--- config.mk ---
export PLATFORM = ihp-sg13g2
export DESIGN_NAME = uart_rx_ctrl
export DESIGN_NICKNAME = d
export VERILOG_FILES = /design/src/rtl/uart_rx_ctrl.sv
export SDC_FILE = /design/constraint.sdc
export NUM_CORES = 1
export LEC_CHECK = 0
export ABC_AREA = 1
export BUFFER_PORTS_ARGS = -buffer_cell sg13g2_buf_4
export CAP_MARGIN = 20
export CELL_PAD_IN_SITES_DETAIL_PLACEMENT = 1
export CELL_PAD_IN_SITES_GLOBAL_PLACEMENT = 2
export CORE_UTILIZATION = 30
export DETAILED_ROUTE_END_ITERATION = 6
export HOLD_SLACK_MARGIN = 0.05
export PLACE_DENSITY = 0.68
export SETUP_SLACK_MARGIN = 0.4
export SYNTH_ARGS = -nofsm -noshare
export SYNTH_HDL_FRONTEND = slang
export SYNTH_SLANG_ARGS = --single-unit
--- constraint.sdc ---
create_clock -name clk -period 1.7 [get_ports clk]
set_input_delay 0.17 -clock clk [delete_from_list [all_inputs] [get_ports clk]]
set_output_delay 0.17 -clock clk [all_outputs]
set_load 0.01 [all_outputs]
--- src/rtl/uart_rx_ctrl.sv ---
// UART receive-side controller: programmable sample-tick generator, idle-line arming FSM,
// and a first-word-fall-through byte FIFO with valid/ready read port and sticky overrun.
module uart_rx_ctrl #(
  parameter int unsigned DIV_WIDTH  = 16,
  parameter int unsigned FIFO_DEPTH = 8,
  parameter int unsigned IDLE_TICKS = 160
) (
  input  logic                          clk,
  input  logic                          reset,
  input  logic                          enable,
  input  logic [DIV_WIDTH-1:0]          divisor,
  input  logic                          rx,
  output logic                          baud_rate_sample_clk,
  input  logic                          rx_done,
  input  logic [7:0]                    rx_data,
  output logic [7:0]                    out_data,
  output logic                          out_valid,
  input  logic                          out_ready,
  output logic [$clog2(FIFO_DEPTH):0]   fifo_count,
  output logic                          overrun,
  input  logic                          overrun_clr,
  output logic                          armed
);

  localparam int unsigned PTR_W  = $clog2(FIFO_DEPTH);
  localparam int unsigned CNT_W  = PTR_W + 1;
  localparam int unsigned IDLE_W = $clog2(IDLE_TICKS + 1);

  typedef enum logic [1:0] {
    ST_DISABLED = 2'd0,
    ST_ARMING   = 2'd1,
    ST_RUN      = 2'd2
  } state_e;

  state_e               state_q, state_d;
  logic [DIV_WIDTH-1:0] cnt_q, cnt_d;
  logic [DIV_WIDTH-1:0] shadow_q, shadow_d;
  logic [IDLE_W-1:0]    idle_q, idle_d;
  logic                 rx_meta_q, rx_s_q;
  logic                 rx_done_q;
  logic [PTR_W-1:0]     wr_ptr_q, wr_ptr_d;
  logic [PTR_W-1:0]     rd_ptr_q, rd_ptr_d;
  logic [CNT_W-1:0]     count_q, count_d;
  logic                 overrun_q, overrun_d;
  logic [7:0]           mem [FIFO_DEPTH];

  logic [DIV_WIDTH-1:0] div_eff;
  logic                 tick;
  logic                 full;
  logic                 pop;
  logic                 capture;
  logic                 wr_en;
  logic                 drop;

  assign div_eff = (divisor == '0) ? DIV_WIDTH'(1) : divisor;
  assign tick    = (state_q != ST_DISABLED) && (cnt_q == (shadow_q - DIV_WIDTH'(1)));

  assign full    = (count_q == CNT_W'(FIFO_DEPTH));
  assign pop     = out_valid & out_ready;
  assign capture = rx_done & ~rx_done_q & (state_q == ST_RUN);
  assign wr_en   = capture & (~full | pop);
  assign drop    = capture & full & ~pop;

  // Arming FSM: idle counter only advances on ticks that see a high line.
  always_comb begin
    state_d = state_q;
    idle_d  = idle_q;
    unique case (state_q)
      ST_DISABLED: begin
        if (enable) begin
          state_d = ST_ARMING;
          idle_d  = '0;
        end
      end
      ST_ARMING: begin
        if (!enable) begin
          state_d = ST_DISABLED;
        end else if (tick) begin
          if (rx_s_q) begin
            if (idle_q == IDLE_W'(IDLE_TICKS - 1)) state_d = ST_RUN;
            idle_d = idle_q + IDLE_W'(1);
          end else begin
            idle_d = '0;
          end
        end
      end
      ST_RUN: begin
        if (!enable) state_d = ST_DISABLED;
      end
      default: state_d = ST_DISABLED;
    endcase
  end

  // Tick counter and divisor shadow; a new divisor is picked up only at a period boundary.
  always_comb begin
    cnt_d    = cnt_q;
    shadow_d = shadow_q;
    if (state_q == ST_DISABLED) begin
      cnt_d    = '0;
      shadow_d = div_eff;
    end else if (tick) begin
      cnt_d    = '0;
      shadow_d = div_eff;
    end else begin
      cnt_d = cnt_q + DIV_WIDTH'(1);
    end
  end

  // FIFO bookkeeping and sticky overrun (set beats clear).
  always_comb begin
    wr_ptr_d  = wr_ptr_q;
    rd_ptr_d  = rd_ptr_q;
    count_d   = count_q;
    overrun_d = overrun_q;
    if (wr_en) wr_ptr_d = wr_ptr_q + PTR_W'(1);
    if (pop)   rd_ptr_d = rd_ptr_q + PTR_W'(1);
    if (wr_en && !pop)      count_d = count_q + CNT_W'(1);
    else if (!wr_en && pop) count_d = count_q - CNT_W'(1);
    if (drop)             overrun_d = 1'b1;
    else if (overrun_clr) overrun_d = 1'b0;
  end

  always_ff @(posedge clk or negedge reset) begin
    if (!reset) begin
      state_q   <= ST_DISABLED;
      cnt_q     <= '0;
      shadow_q  <= DIV_WIDTH'(1);
      idle_q    <= '0;
      rx_meta_q <= 1'b1;
      rx_s_q    <= 1'b1;
      rx_done_q <= 1'b0;
      wr_ptr_q  <= '0;
      rd_ptr_q  <= '0;
      count_q   <= '0;
      overrun_q <= 1'b0;
    end else begin
      state_q   <= state_d;
      cnt_q     <= cnt_d;
      shadow_q  <= shadow_d;
      idle_q    <= idle_d;
      rx_meta_q <= rx;
      rx_s_q    <= rx_meta_q;
      rx_done_q <= rx_done;
      wr_ptr_q  <= wr_ptr_d;
      rd_ptr_q  <= rd_ptr_d;
      count_q   <= count_d;
      overrun_q <= overrun_d;
    end
  end

  // Storage has no reset; contents are meaningless once the pointers clear.
  always_ff @(posedge clk) begin
    if (wr_en) mem[wr_ptr_q] <= rx_data;
  end

  assign baud_rate_sample_clk = tick;
  assign out_data             = mem[rd_ptr_q];
  assign out_valid            = (count_q != '0);
  assign fifo_count           = count_q;
  assign overrun              = overrun_q;
  assign armed                = (state_q == ST_RUN);

endmodule

==> metrics.txt, run 1 <==
fraction of layout cells with a size suffix above 1 around 33%; Num CTS Buffers 49; switch share 20.9%; final worst setup slack -0.420 ns; PD cells 588 nW/um2; Compound-Gate Fraction of Synth Area 12.6%; number of clock sinks 120; antenna-violating nets left 0; insertion delay to the later sink of the worst-skew pair 0.37 ns; H-tree lvl count 5; cell count of the worst hold path 3; Via density between 5 and 6; I/O Pins 47; share of the synthesized area in the top cell type 54.7%; Max FO, Critical Path 5; setup slack, reg-to-reg -0.32 ns; hold violation count in the final report 0; antenna violations before repair 0; xor and xnor fraction of the mapped netlist area under 10%; Final min period 2.12 ns; Die H 224 um; power share of the sequential group between 40% and 50%; total gr overflow 0; final WL about 25 mm; post-synthesis sequential area ratio between 50% and 60%; final worst-path cycle share 125%; Ant. Diodes 0; tap cells 0; power share of the clock group approximately 40%; ys flop type dfrbpq_1; gpl congestion 0.486; WL Metal2 14.7 mm; Relative slew margins 88.0%; post-synth top area cell dfrbpq_1; Psw roughly 2.1 mW; Fin Hold WS 0.0783 ns; largest family of logic cells by synthesized area simple AND/OR/NAND/NOR gates; vias in the first global route 6049; Worst Path Arrival approximately 2.0 ns; Synth Area per Inst between 15 and 20 um2; DR WL Metal3 9.67 mm; WL Metal4 482 um; wire length of the first global-routing pass 39.2 mm; top post-synthesis cells by area dfrbpq_1 55%, nand2_1 11%, o21ai_1 7.8%, inv_1 3.2%, nor2_1 3.2%; Syn-to-layout area delta 55.3%; data required time at the worst endpoint 1.53 ns; quantity of I/O buffers inserted on ports 46; max-fanout violation count 1; hold_sp out_ready; multiplexer share of the synthesized area between 1 and 1.5%; Comb power frac 18.2%; Cell Area, Synth between 10000 and 15000 um2; Setup crit start kind flop; initial core utilization 30.8%; R2R Path End idle_q[6]$_DFFE_PN0P_; library cells used by synthesis 31; Die Width around 220 um; Leakage 1190 nW; die area 50300 um2; Pint 7.76 mW; critical path class flop to output port; Tot Pwr 9.81 mW; crit path capture type output port; DP HPWL 17.5 mm; pin count of the biggest net entering global routing 17; RSZ-0062 raised after global routing yes; drt first pass iters 4; Clock Tree Root buf_8; Synth top cells by count 159 x nand2_1, 120 x dfrbpq_1, 93 x o21ai_1; most common cell in the netlist nand2_1; # rows 49; total track usage ~6.6%; DR DRC count 0; deepest clock path buffer count 3; area share of and/or/nand/nor cells after synthesis 22.9%; status complete, but fails checks; via count 5545; fmax 0.472 GHz; max cap viols 0; Post-Synthesis Cells 686; worst hold path type input pin to flop; Placeable Area around 35000 um2; DRT iter0 DRCs roughly 170; setup violators final 43; worst hold endpoint rd_ptr_q[0]$_DFFE_PN0P_; FF-to-FF Start shadow_q[1]$_DFFE_PN0P_; Worst Skew 0.00488 ns; Ys Warns 1; wire length per cell between 20 and 25 um; clk slew on worst S/H paths 0.02 ns; failing checks fanout limit, setup timing; number of nets in the layout around 1000; CTS tree done; fin. max-slew vios 0; number of synthesized register bits 120; Max IR drop VDD 6340 uV; Slew @ Worst Pin 0.301 ns; R2R cell count 21
[worst max-delay path by stage]
stage / start / to / slack (ns) / cells after the start
4_1_cts: shadow_q[0]$_DFFE_PN1P_ / baud_rate_sample_clk / -0.53 / 18
6_report: shadow_q[1]$_DFFE_PN0P_ / baud_rate_sample_clk / -0.42 / 16
2_1_floorplan: shadow_q[0]$_DFFE_PN1P_ / idle_q[0]$_DFFE_PN0P_ / -0.06 / 18
3_5_place_dp: shadow_q[2]$_DFFE_PN0P_ / idle_q[3]$_DFFE_PN0P_ / -0.24 / 22
5_1_grt: shadow_q[0]$_DFFE_PN1P_ / baud_rate_sample_clk / -0.64 / 14
3_3_place_gp: shadow_q[0]$_DFFE_PN1P_ / idle_q[6]$_DFFE_PN0P_ / -0.21 / 21
[area by class of cell]
class                      instances  area (um2)
multi-input combinational        472        4790
fill                            2309       18200
timing repair buffer             235        3620
inverter                          66         388
clock buffer                      49        1500
tie                               64         464
sequential                       120        5890
clock inverter                     8        43.5
[sequential cells by signal, summed over array words and instances, names as in the netlist]
name / count
rd_ptr_q: 3
wr_ptr_q: 3
rx_meta_q: 1
state_q: 2
fifo_count: 4
idle_q: 8
rx_done_q: 1
mem: 64
cnt_q: 16
shadow_q: 16
rx_s_q: 1
overrun: 1
[critical path: stages (launching register included)]
cell      delay [ns]
dfrbpq_1        0.19
nor3_2          0.13
nand3_1         0.14
nor3_2          0.10
nand3_1         0.09
buf_4           0.10
nor3_2          0.07
nand3_1         0.15
nand2_2         0.06
nand2_2         0.04
nand2_1         0.04
nand2_1         0.06
nor2_2          0.05
nand3_1         0.11
buf_4           0.11
nor2b_2         0.05
buf_4           0.10
[what timing repair did]
item                                   in CTS  in global routing
setup endpoints to repair                 120                123
resized for setup                         143                107
endpoints found under the hold margin      25                  0
hold buffers                               22                  0
setup buffers                              49                 19
pin swaps                                  33                 34
[kinds of logic after synthesis]
logic type,Yosys count
and+or+nand+nor,303
DFF,120
other,1
xor gates and xnor gates,23
AOI/OAI and AO/OA,140
buffers and inverters,93
muxes,6
[metrics by stage]
| step | TNS (ns) | setup slack [ns] | std cells | utilization (%) | instance area, um2 |
|---|---|---|---|---|---|
| 3_3_place_gp | -7.19 | -0.207 | 867 | 36.3 | 12700 |
| 2_1_floorplan | -1.72 | -0.0593 | 749 | - | 11400 |
| 3_5_place_dp | -8.61 | -0.244 | 867 | 36.3 | 12700 |
| 6_report | -10.01 | -0.420 | 1014 | 47.8 | 16700 |
| 5_1_grt | -18.94 | -0.635 | 1014 | 47.8 | 16700 |
| 4_1_cts | -11.14 | -0.526 | 995 | 45.6 | 15900 |
[power groups by stage]
stage / logic [mW] / clock network [mW] / registers (mW)
final: 1.78 / 3.93 / 4.10
after global routing: 1.95 / 4.15 / 4.12
after CTS: 1.67 / 3.98 / 4.10
after detailed placement: 1.14 / 0 / 4.13
after global placement: 1.13 / 0 / 4.12
after floorplan: 0.633 / 0 / 4.08
[routing by layer]
layer / up-vias / track usage (%) / part of all wire, %
Metal3: 44 / 9.58 / 39
Metal5: - / 0 / 0
Metal2: 2542 / 17.8 / 59
Metal4: 0 / 0 / 1.9
Metal1: 2959 / - / -
[layout by cell type (no fill, tap or decap), types with 33 or more instances in the layout]
cell type	n
nand2_1	84
tiehi	64
buf_4	48
nor2_1	33
buf_1	84
dfrbpq_1	112
buf_8	77
inv_1	66
nand2_2	85
o21ai_1	93
No activity file was read; power rests on OpenSTA's default activity.
==> inputs of run 2 (changes only) <==
--- a/config.mk
+++ b/config.mk
@@ -14,6 +14,7 @@
 export DETAILED_ROUTE_END_ITERATION = 6
 export HOLD_SLACK_MARGIN = 0.05
 export PLACE_DENSITY = 0.68
+export RECOVER_POWER = 50
 export SETUP_SLACK_MARGIN = 0.4
 export SYNTH_ARGS = -nofsm -noshare
 export SYNTH_HDL_FRONTEND = slang
==> run 2 against run 1 <==
Net effect: the run still ends with fanout limit, setup timing unresolved; via count hardly changed; critical path depth stayed put; sequential share of layout area up 0.24 points; setup slack better by 0.0012 ns; non-clock buffer count is the same; register-to-register slack hardly changed; utilization down 0.34 points; cell area down 0.71%; clock skew about the same; critical path type unchanged.
==> metrics.txt, run 2 (same netlist as run 1, synthesis figures left out) <==
status complete, but fails checks; failing checks fanout limit, setup timing; antenna violations before repair 0; fraction of layout cells with a size suffix above 1 31.5%; Setup WS pre-CTS -0.244 ns; wire length of the first global-routing pass 39.2 mm; number of clock sinks 120; pin count of the biggest net entering global routing 17; worst hold path type input pin to flop; Worst Skew 0.00484 ns; Worst Path Arrival 1.95 ns; clk slew on worst S/H paths 0.02 ns; Ant. Diodes 0; largest registers mem: 64 flops, cnt_q: 16 flops, shadow_q: 16 flops; antenna-violating nets left 0; Final min period approximately 2.1 ns; Largest Register mem; max cap viols 0; Max FO, Critical Path 5; Tot Pwr 9.79 mW; hold violation count in the final report 0; Slew @ Worst Pin around 0.3 ns; Cell Area, Placed 12700 um2; post-route cell area 16600 um2; number of cells after detailed placement 867; via count 5547; # rows 49; DRT iter0 DRCs 201; storage element area 5890 um2; max-fanout violation count 1; Die H 224 um; Fillers 2317; fin cells 1014; DR DRC count 0; initial core utilization a little under a third; Largest register FFs 64; RSZ-0062 raised after global routing yes; crit path capture type output port; insertion delay to the later sink of the worst-skew pair 0.37 ns; Max IR drop VDD about 6300 uV; final worst setup slack -0.419 ns; Comb power frac 18.0%; H-tree lvl count 5; Clock Tree Root buf_8; final WL 24.9 mm; commonest non-fill, non-tap cells in the layout 113 x dfrbpq_1, 93 x o21ai_1, 92 x buf_1, 86 x nand2_1, 83 x nand2_2; final worst-path cycle share 125%; power share of the clock group ~40%; tap cells 0; area occupied by multi-input gates ~4800 um2; I/O Pins 47; switch share 20.9%; Syn-to-layout area delta 54.2%; vias in the first global route 6049; Fin Hold WS 0.0833 ns; fin. max-slew vios 0; gpl congestion between 0.4 and 0.5; wire length per cell 24.5 um; total gr overflow 0; Via density roughly 5.5; Setup crit start kind flop; fmax 0.472 GHz; DP HPWL 17.5 mm; drt first pass iters 4; PD cells between 500 and 600 nW/um2; deepest clock path buffer count 3; Relative slew margins around nine tenths; Pint 7.74 mW; CTS tree done; number of nets in the layout about 1000; leading cell type in the layout, fill and taps excluded dfrbpq_1; quantity of I/O buffers inserted on ports 46; data required time at the worst endpoint 1.53 ns; setup violators final 43; Placeable Area about 35000 um2; Leakage between 1000 and 1500 nW; die area between 50000 and 60000 um2; Num CTS Buffers 49; power share of the sequential group about two fifths; Psw 2.05 mW; total track usage under 10%; Die Width 224 um; critical path class flop to output port
[run 2: critical path, stage by stage, from the launching register on]
cell and delay, ns:
dfrbpq_1 0.19, nor3_2 0.13, nand3_1 0.14, nor3_2 0.10, nand3_1 0.09, buf_4 0.10, nor3_2 0.07, nand3_1 0.15
nand2_2 0.06, nand2_2 0.04, nand2_1 0.04, nand2_1 0.06, nor2_2 0.05, nand3_1 0.11, buf_4 0.11, nor2b_2 0.05
buf_4 0.10
[run 2: through the flow]
stage | TNS (ns) | utilization (%)
after floorplan | -1.72 | -
after global placement | -7.19 | 36.3
after detailed placement | -8.61 | 36.3
after CTS | -11.14 | 45.6
after global routing | -19.07 | 47.5
final | -10.0 | 47.5
[run 2: final timing paths]
kind | startpoint | depth (start not counted) | to | slack [ns]
min in group asynchronous | reset | 2 | shadow_q[2]$_DFFE_PN0P_ | 0.51
max in group asynchronous | reset | 4 | cnt_q[3]$_DFF_PN0_ | 0.64
max | shadow_q[1]$_DFFE_PN0P_ | 16 | baud_rate_sample_clk | -0.42
min | out_ready | 3 | rd_ptr_q[0]$_DFFE_PN0P_ | 0.08
max reg2reg | shadow_q[1]$_DFFE_PN0P_ | 21 | idle_q[6]$_DFFE_PN0P_ | -0.32
min reg2reg | rx_meta_q$_DFF_PN1_ | 0 | rx_s_q$_DFF_PN1_ | 0.19
[run 2: area by class of cell]
type	count	share of cell area, %
timing repair buffer	235	21.2
tie	64	2.80
clock buffer	49	9.07
clock inverter	8	0.263
multi-input combinational	472	28.8
inverter	66	2.34
sequential	120	35.5
[run 2: timing repair]
item | in CTS | in global routing
endpoints found under the setup margin | 120 | 123
setup buffers | 49 | 19
endpoints found under the hold margin | 25 | 0
resized for setup | 143 | 107
pin swaps | 33 | 34
hold buffers | 22 | 0
[run 2: power by group through the flow]
stage / Combinational, mW / Sequential (mW) / Clock [mW]
6_report: 1.76 / 4.10 / 3.93
5_1_grt: 1.93 / 4.11 / 4.15
4_1_cts: 1.67 / 4.10 / 3.98
3_5_place_dp: 1.14 / 4.13 / 0
3_3_place_gp: 1.13 / 4.12 / 0
2_1_floorplan: 0.633 / 4.08 / 0
[run 2: routing by layer]
| layer | global-route usage [%] | wire [um] | vias to the layer above |
|---|---|---|---|
| Metal1 | - | - | 2957 |
| Metal2 | 17.8 | 14800 | 2539 |
| Metal3 | 9.58 | 9660 | 51 |
| Metal4 | 0 | 467 | 0 |
| Metal5 | 0 | 0 | - |
==> inputs of run 3 (changes only) <==
--- a/config.mk
+++ b/config.mk
@@ -5,7 +5,6 @@
 export SDC_FILE = /design/constraint.sdc
 export NUM_CORES = 1
 export LEC_CHECK = 0
-export ABC_AREA = 1
 export BUFFER_PORTS_ARGS = -buffer_cell sg13g2_buf_4
 export CAP_MARGIN = 20
 export CELL_PAD_IN_SITES_DETAIL_PLACEMENT = 1
@@ -13,7 +12,7 @@
 export CORE_UTILIZATION = 30
 export DETAILED_ROUTE_END_ITERATION = 6
 export HOLD_SLACK_MARGIN = 0.05
-export PLACE_DENSITY = 0.68
+export PLACE_DENSITY = 0.63
 export RECOVER_POWER = 50
 export SETUP_SLACK_MARGIN = 0.4
 export SYNTH_ARGS = -nofsm -noshare
==> run 3 against run 2 <==
Net effect: utilization down 4.9 points; clock-buffer cell count up 2; combinational power down 19%; sequential share of layout area up 2.4 points; total power down 3.5%; cell count down 21%; cell area down 6.4%; clock skew about the same; the run still ends with fanout limit, setup timing unresolved; register-to-register slack better by 0.22 ns; sequential power about the same.
==> metrics.txt, run 3 <==
fin cells 801; Worst path depth 10; Worst Path Buf+Inv 3; number of nets in the layout 824; Placeable Area 36500 um2; crit path capture type output port; power share of the clock group 41.5%; Pint about 7.8 mW; Cell Area, Placed 12400 um2; via count about 4600; Slew @ Worst Pin 0.508 ns; die area between 50000 and 60000 um2; antenna violations before repair 0; Tot Pwr 9.44 mW; Worst path max stage delay 0.22 ns; max-fanout violation count 1; PD cells 608 nW/um2; RSZ-0062 raised after global routing yes; Psw 1.69 mW; hold_sp rx_meta_q$_DFF_PN1_; hold violation count in the final report 0; wire length per cell 29.3 um; Largest register FFs 64; DRT iter0 DRCs 208; vias in the first global route 4976; gr busiest metal Metal2; Fin Hold WS between 0.15 and 0.2 ns; Worst path slowest cell and3_2; status complete, but fails checks; most common cell in the netlist dfrbpq_1; drt first pass iters 4; Via density 5.78; largest registers mem: 64 flops, cnt_q: 16 flops, shadow_q: 16 flops; critical path cell sequence nor4_2 -> and3_2 -> buf_1 -> xnor2_1 -> a221oi_1 -> nor3_2 -> buf_2 -> nand2_2 -> nor2_2 -> buf_8; critical path class flop to output port; top post-synthesis cells by area dfrbpq_1 52%, mux2_1 15%, mux4_1 5.4%, xnor2_1 2.7%, nor2_1 2.7%; switch share between 15 and 20%; data required time at the worst endpoint 1.53 ns; Die Width 228 um; commonest non-fill, non-tap cells in the layout 114 x dfrbpq_1, 90 x mux2_1, 71 x buf_1, 64 x tiehi, 63 x buf_8; Metal2 Usage GRT 15.4%; share of the synthesized area in the top cell type 52.5%; final WL 23.5 mm; Setup crit start kind flop; deepest clock path buffer count 3; R2R cell count 11; initial core utilization 30.7%; insertion delay to the later sink of the worst-skew pair between 0.3 and 0.4 ns; Worst Path Arrival about 1.7 ns; pin count of the biggest net entering global routing 17; FF-to-FF Start shadow_q[6]$_DFFE_PN0P_; quantity of I/O buffers inserted on ports 46; total gr overflow 0; Leakage between 1000 and 1500 nW; Die H 228 um; Final min period around 1.9 ns; Post-Synthesis Cells 534; power share of the sequential group a little over two fifths; Worst Skew 0.00514 ns; clk slew on worst S/H paths about 0.02 ns; Num CTS Buffers 49; Ant. Diodes 0; total track usage between 5 and 6%; Fillers 2365; routing usage on Metal3 between 9 and 10%; Setup WS pre-CTS -0.0766 ns; number of clock sinks 120; Cell Area, Synth 11200 um2; H-tree lvl count 5; post-route cell area approximately 16000 um2; gpl congestion 0.452; final worst setup slack -0.171 ns; post-synth top area cell dfrbpq_1; CTS tree done; number of synthesized register bits 120; post-synthesis sequential area ratio 52.5%; # rows 50; setup violators final 23; Comb power frac 15.1%; Synth top cells by count 120 x dfrbpq_1, 91 x mux2_1, 41 x nor2_1; cell count of the worst hold path 0; Ys Warns 1; number of cells after detailed placement roughly 650; CP Launch Point shadow_q[6]$_DFFE_PN0P_; fraction of layout cells with a size suffix above 1 21.5%; tap cells 0; DR DRC count 0; Relative slew margins 79.8%; Largest Register mem; fin. max-slew vios 0; leading cell type in the layout, fill and taps excluded dfrbpq_1; max cap viols 0; storage element area 5890 um2; library cells used by synthesis 33; final worst-path cycle share 110%; fmax 0.534 GHz; Max FO, Critical Path 6; Clock Tree Root buf_8; failing checks fanout limit, setup timing; Max IR drop VDD approximately 12000 uV; area occupied by multi-input gates ~4800 um2; Syn-to-layout area delta 38.6%; wire length of the first global-routing pass 35.3 mm; CP delay by family, top simple AND/OR/NAND/NOR gates; DP HPWL 16.0 mm; I/O Pins 47; GR Layer Usage Metal4 0%; Synth Area per Inst 21.0 um2; antenna-violating nets left 0; worst hold path type flop to flop; ys flop type dfrbpq_1
## run 3: through the flow
stage / util [%] / TNS [ns]
after floorplan: - / 0
after global placement: 33.9 / 0
after detailed placement: 33.9 / -0.560
after CTS: 41.8 / -0.236
after global routing: 42.6 / -4.65
final: 42.6 / -0.807
## run 3: power groups by stage
stage	logic, mW	clock network [mW]	registers [mW]
floorplan	0.851	0	4.07
global placement	1.05	0	4.16
detailed placement	1.06	0	4.16
CTS	1.38	3.97	4.10
global route	1.52	4.13	4.11
finish	1.43	3.92	4.09
## run 3: worst reg2reg max path, stage delays in order, from the launching register on
cell and delay (ns):
dfrbpq_2 0.19, nor4_2 0.19, and3_2 0.22, buf_1 0.09, a21oi_1 0.08, nor4_2 0.13, a22oi_1 0.13, buf_2 0.12
buf_1 0.13, buf_1 0.12, a221oi_1 0.16, nand3b_1 0.11
## run 3: per-layer routing
layer | part of all wire, % | routed length (um)
Metal5 | 0 | 0
Metal4 | 1.5 | 342
Metal3 | 41 | 9630
Metal2 | 58 | 13500
## run 3: cells by family after synthesis
kind of cell / share of synthesized area [%]
flip-flops: 52.5
buffers and inverters: 5.28
AND/OR/NAND/NOR: 13.9
XOR/XNOR: 4.66
AO/OA/AOI/OAI: 3.40
multiplexers: 20.2
other: 0.0648
## run 3: what timing repair did
item                       in CTS  in global routing
pin swaps                      16                 14
gates cloned                    0                  0
hold buffers                   30                  0
setup endpoints to repair     115                116
resized for setup              58                 25
setup buffers                  42                 18
hold endpoints to repair       88                  0
## run 3: cell type report
cell class	instances	area share, %
clock buffer	51	9.78
clock inverter	8	0.280
inverter	20	0.713
multi-input combinational	347	31.2
sequential	120	37.9
tie	64	2.99
timing repair buffer	191	17.1
## run 3: worst paths after layout
| check | to | slack (ns) |
|---|---|---|
| worst min register to register | rx_s_q$_DFF_PN1_ | 0.19 |
| worst max-delay path | baud_rate_sample_clk | -0.17 |
| worst max register to register | idle_q[2]$_DFFE_PN0P_ | -0.10 |
| max in group asynchronous | idle_q[3]$_DFFE_PN0P_ | 0.64 |
| worst min-delay path | rx_s_q$_DFF_PN1_ | 0.19 |
| min in group asynchronous | cnt_q[10]$_DFF_PN0_ | 0.49 |
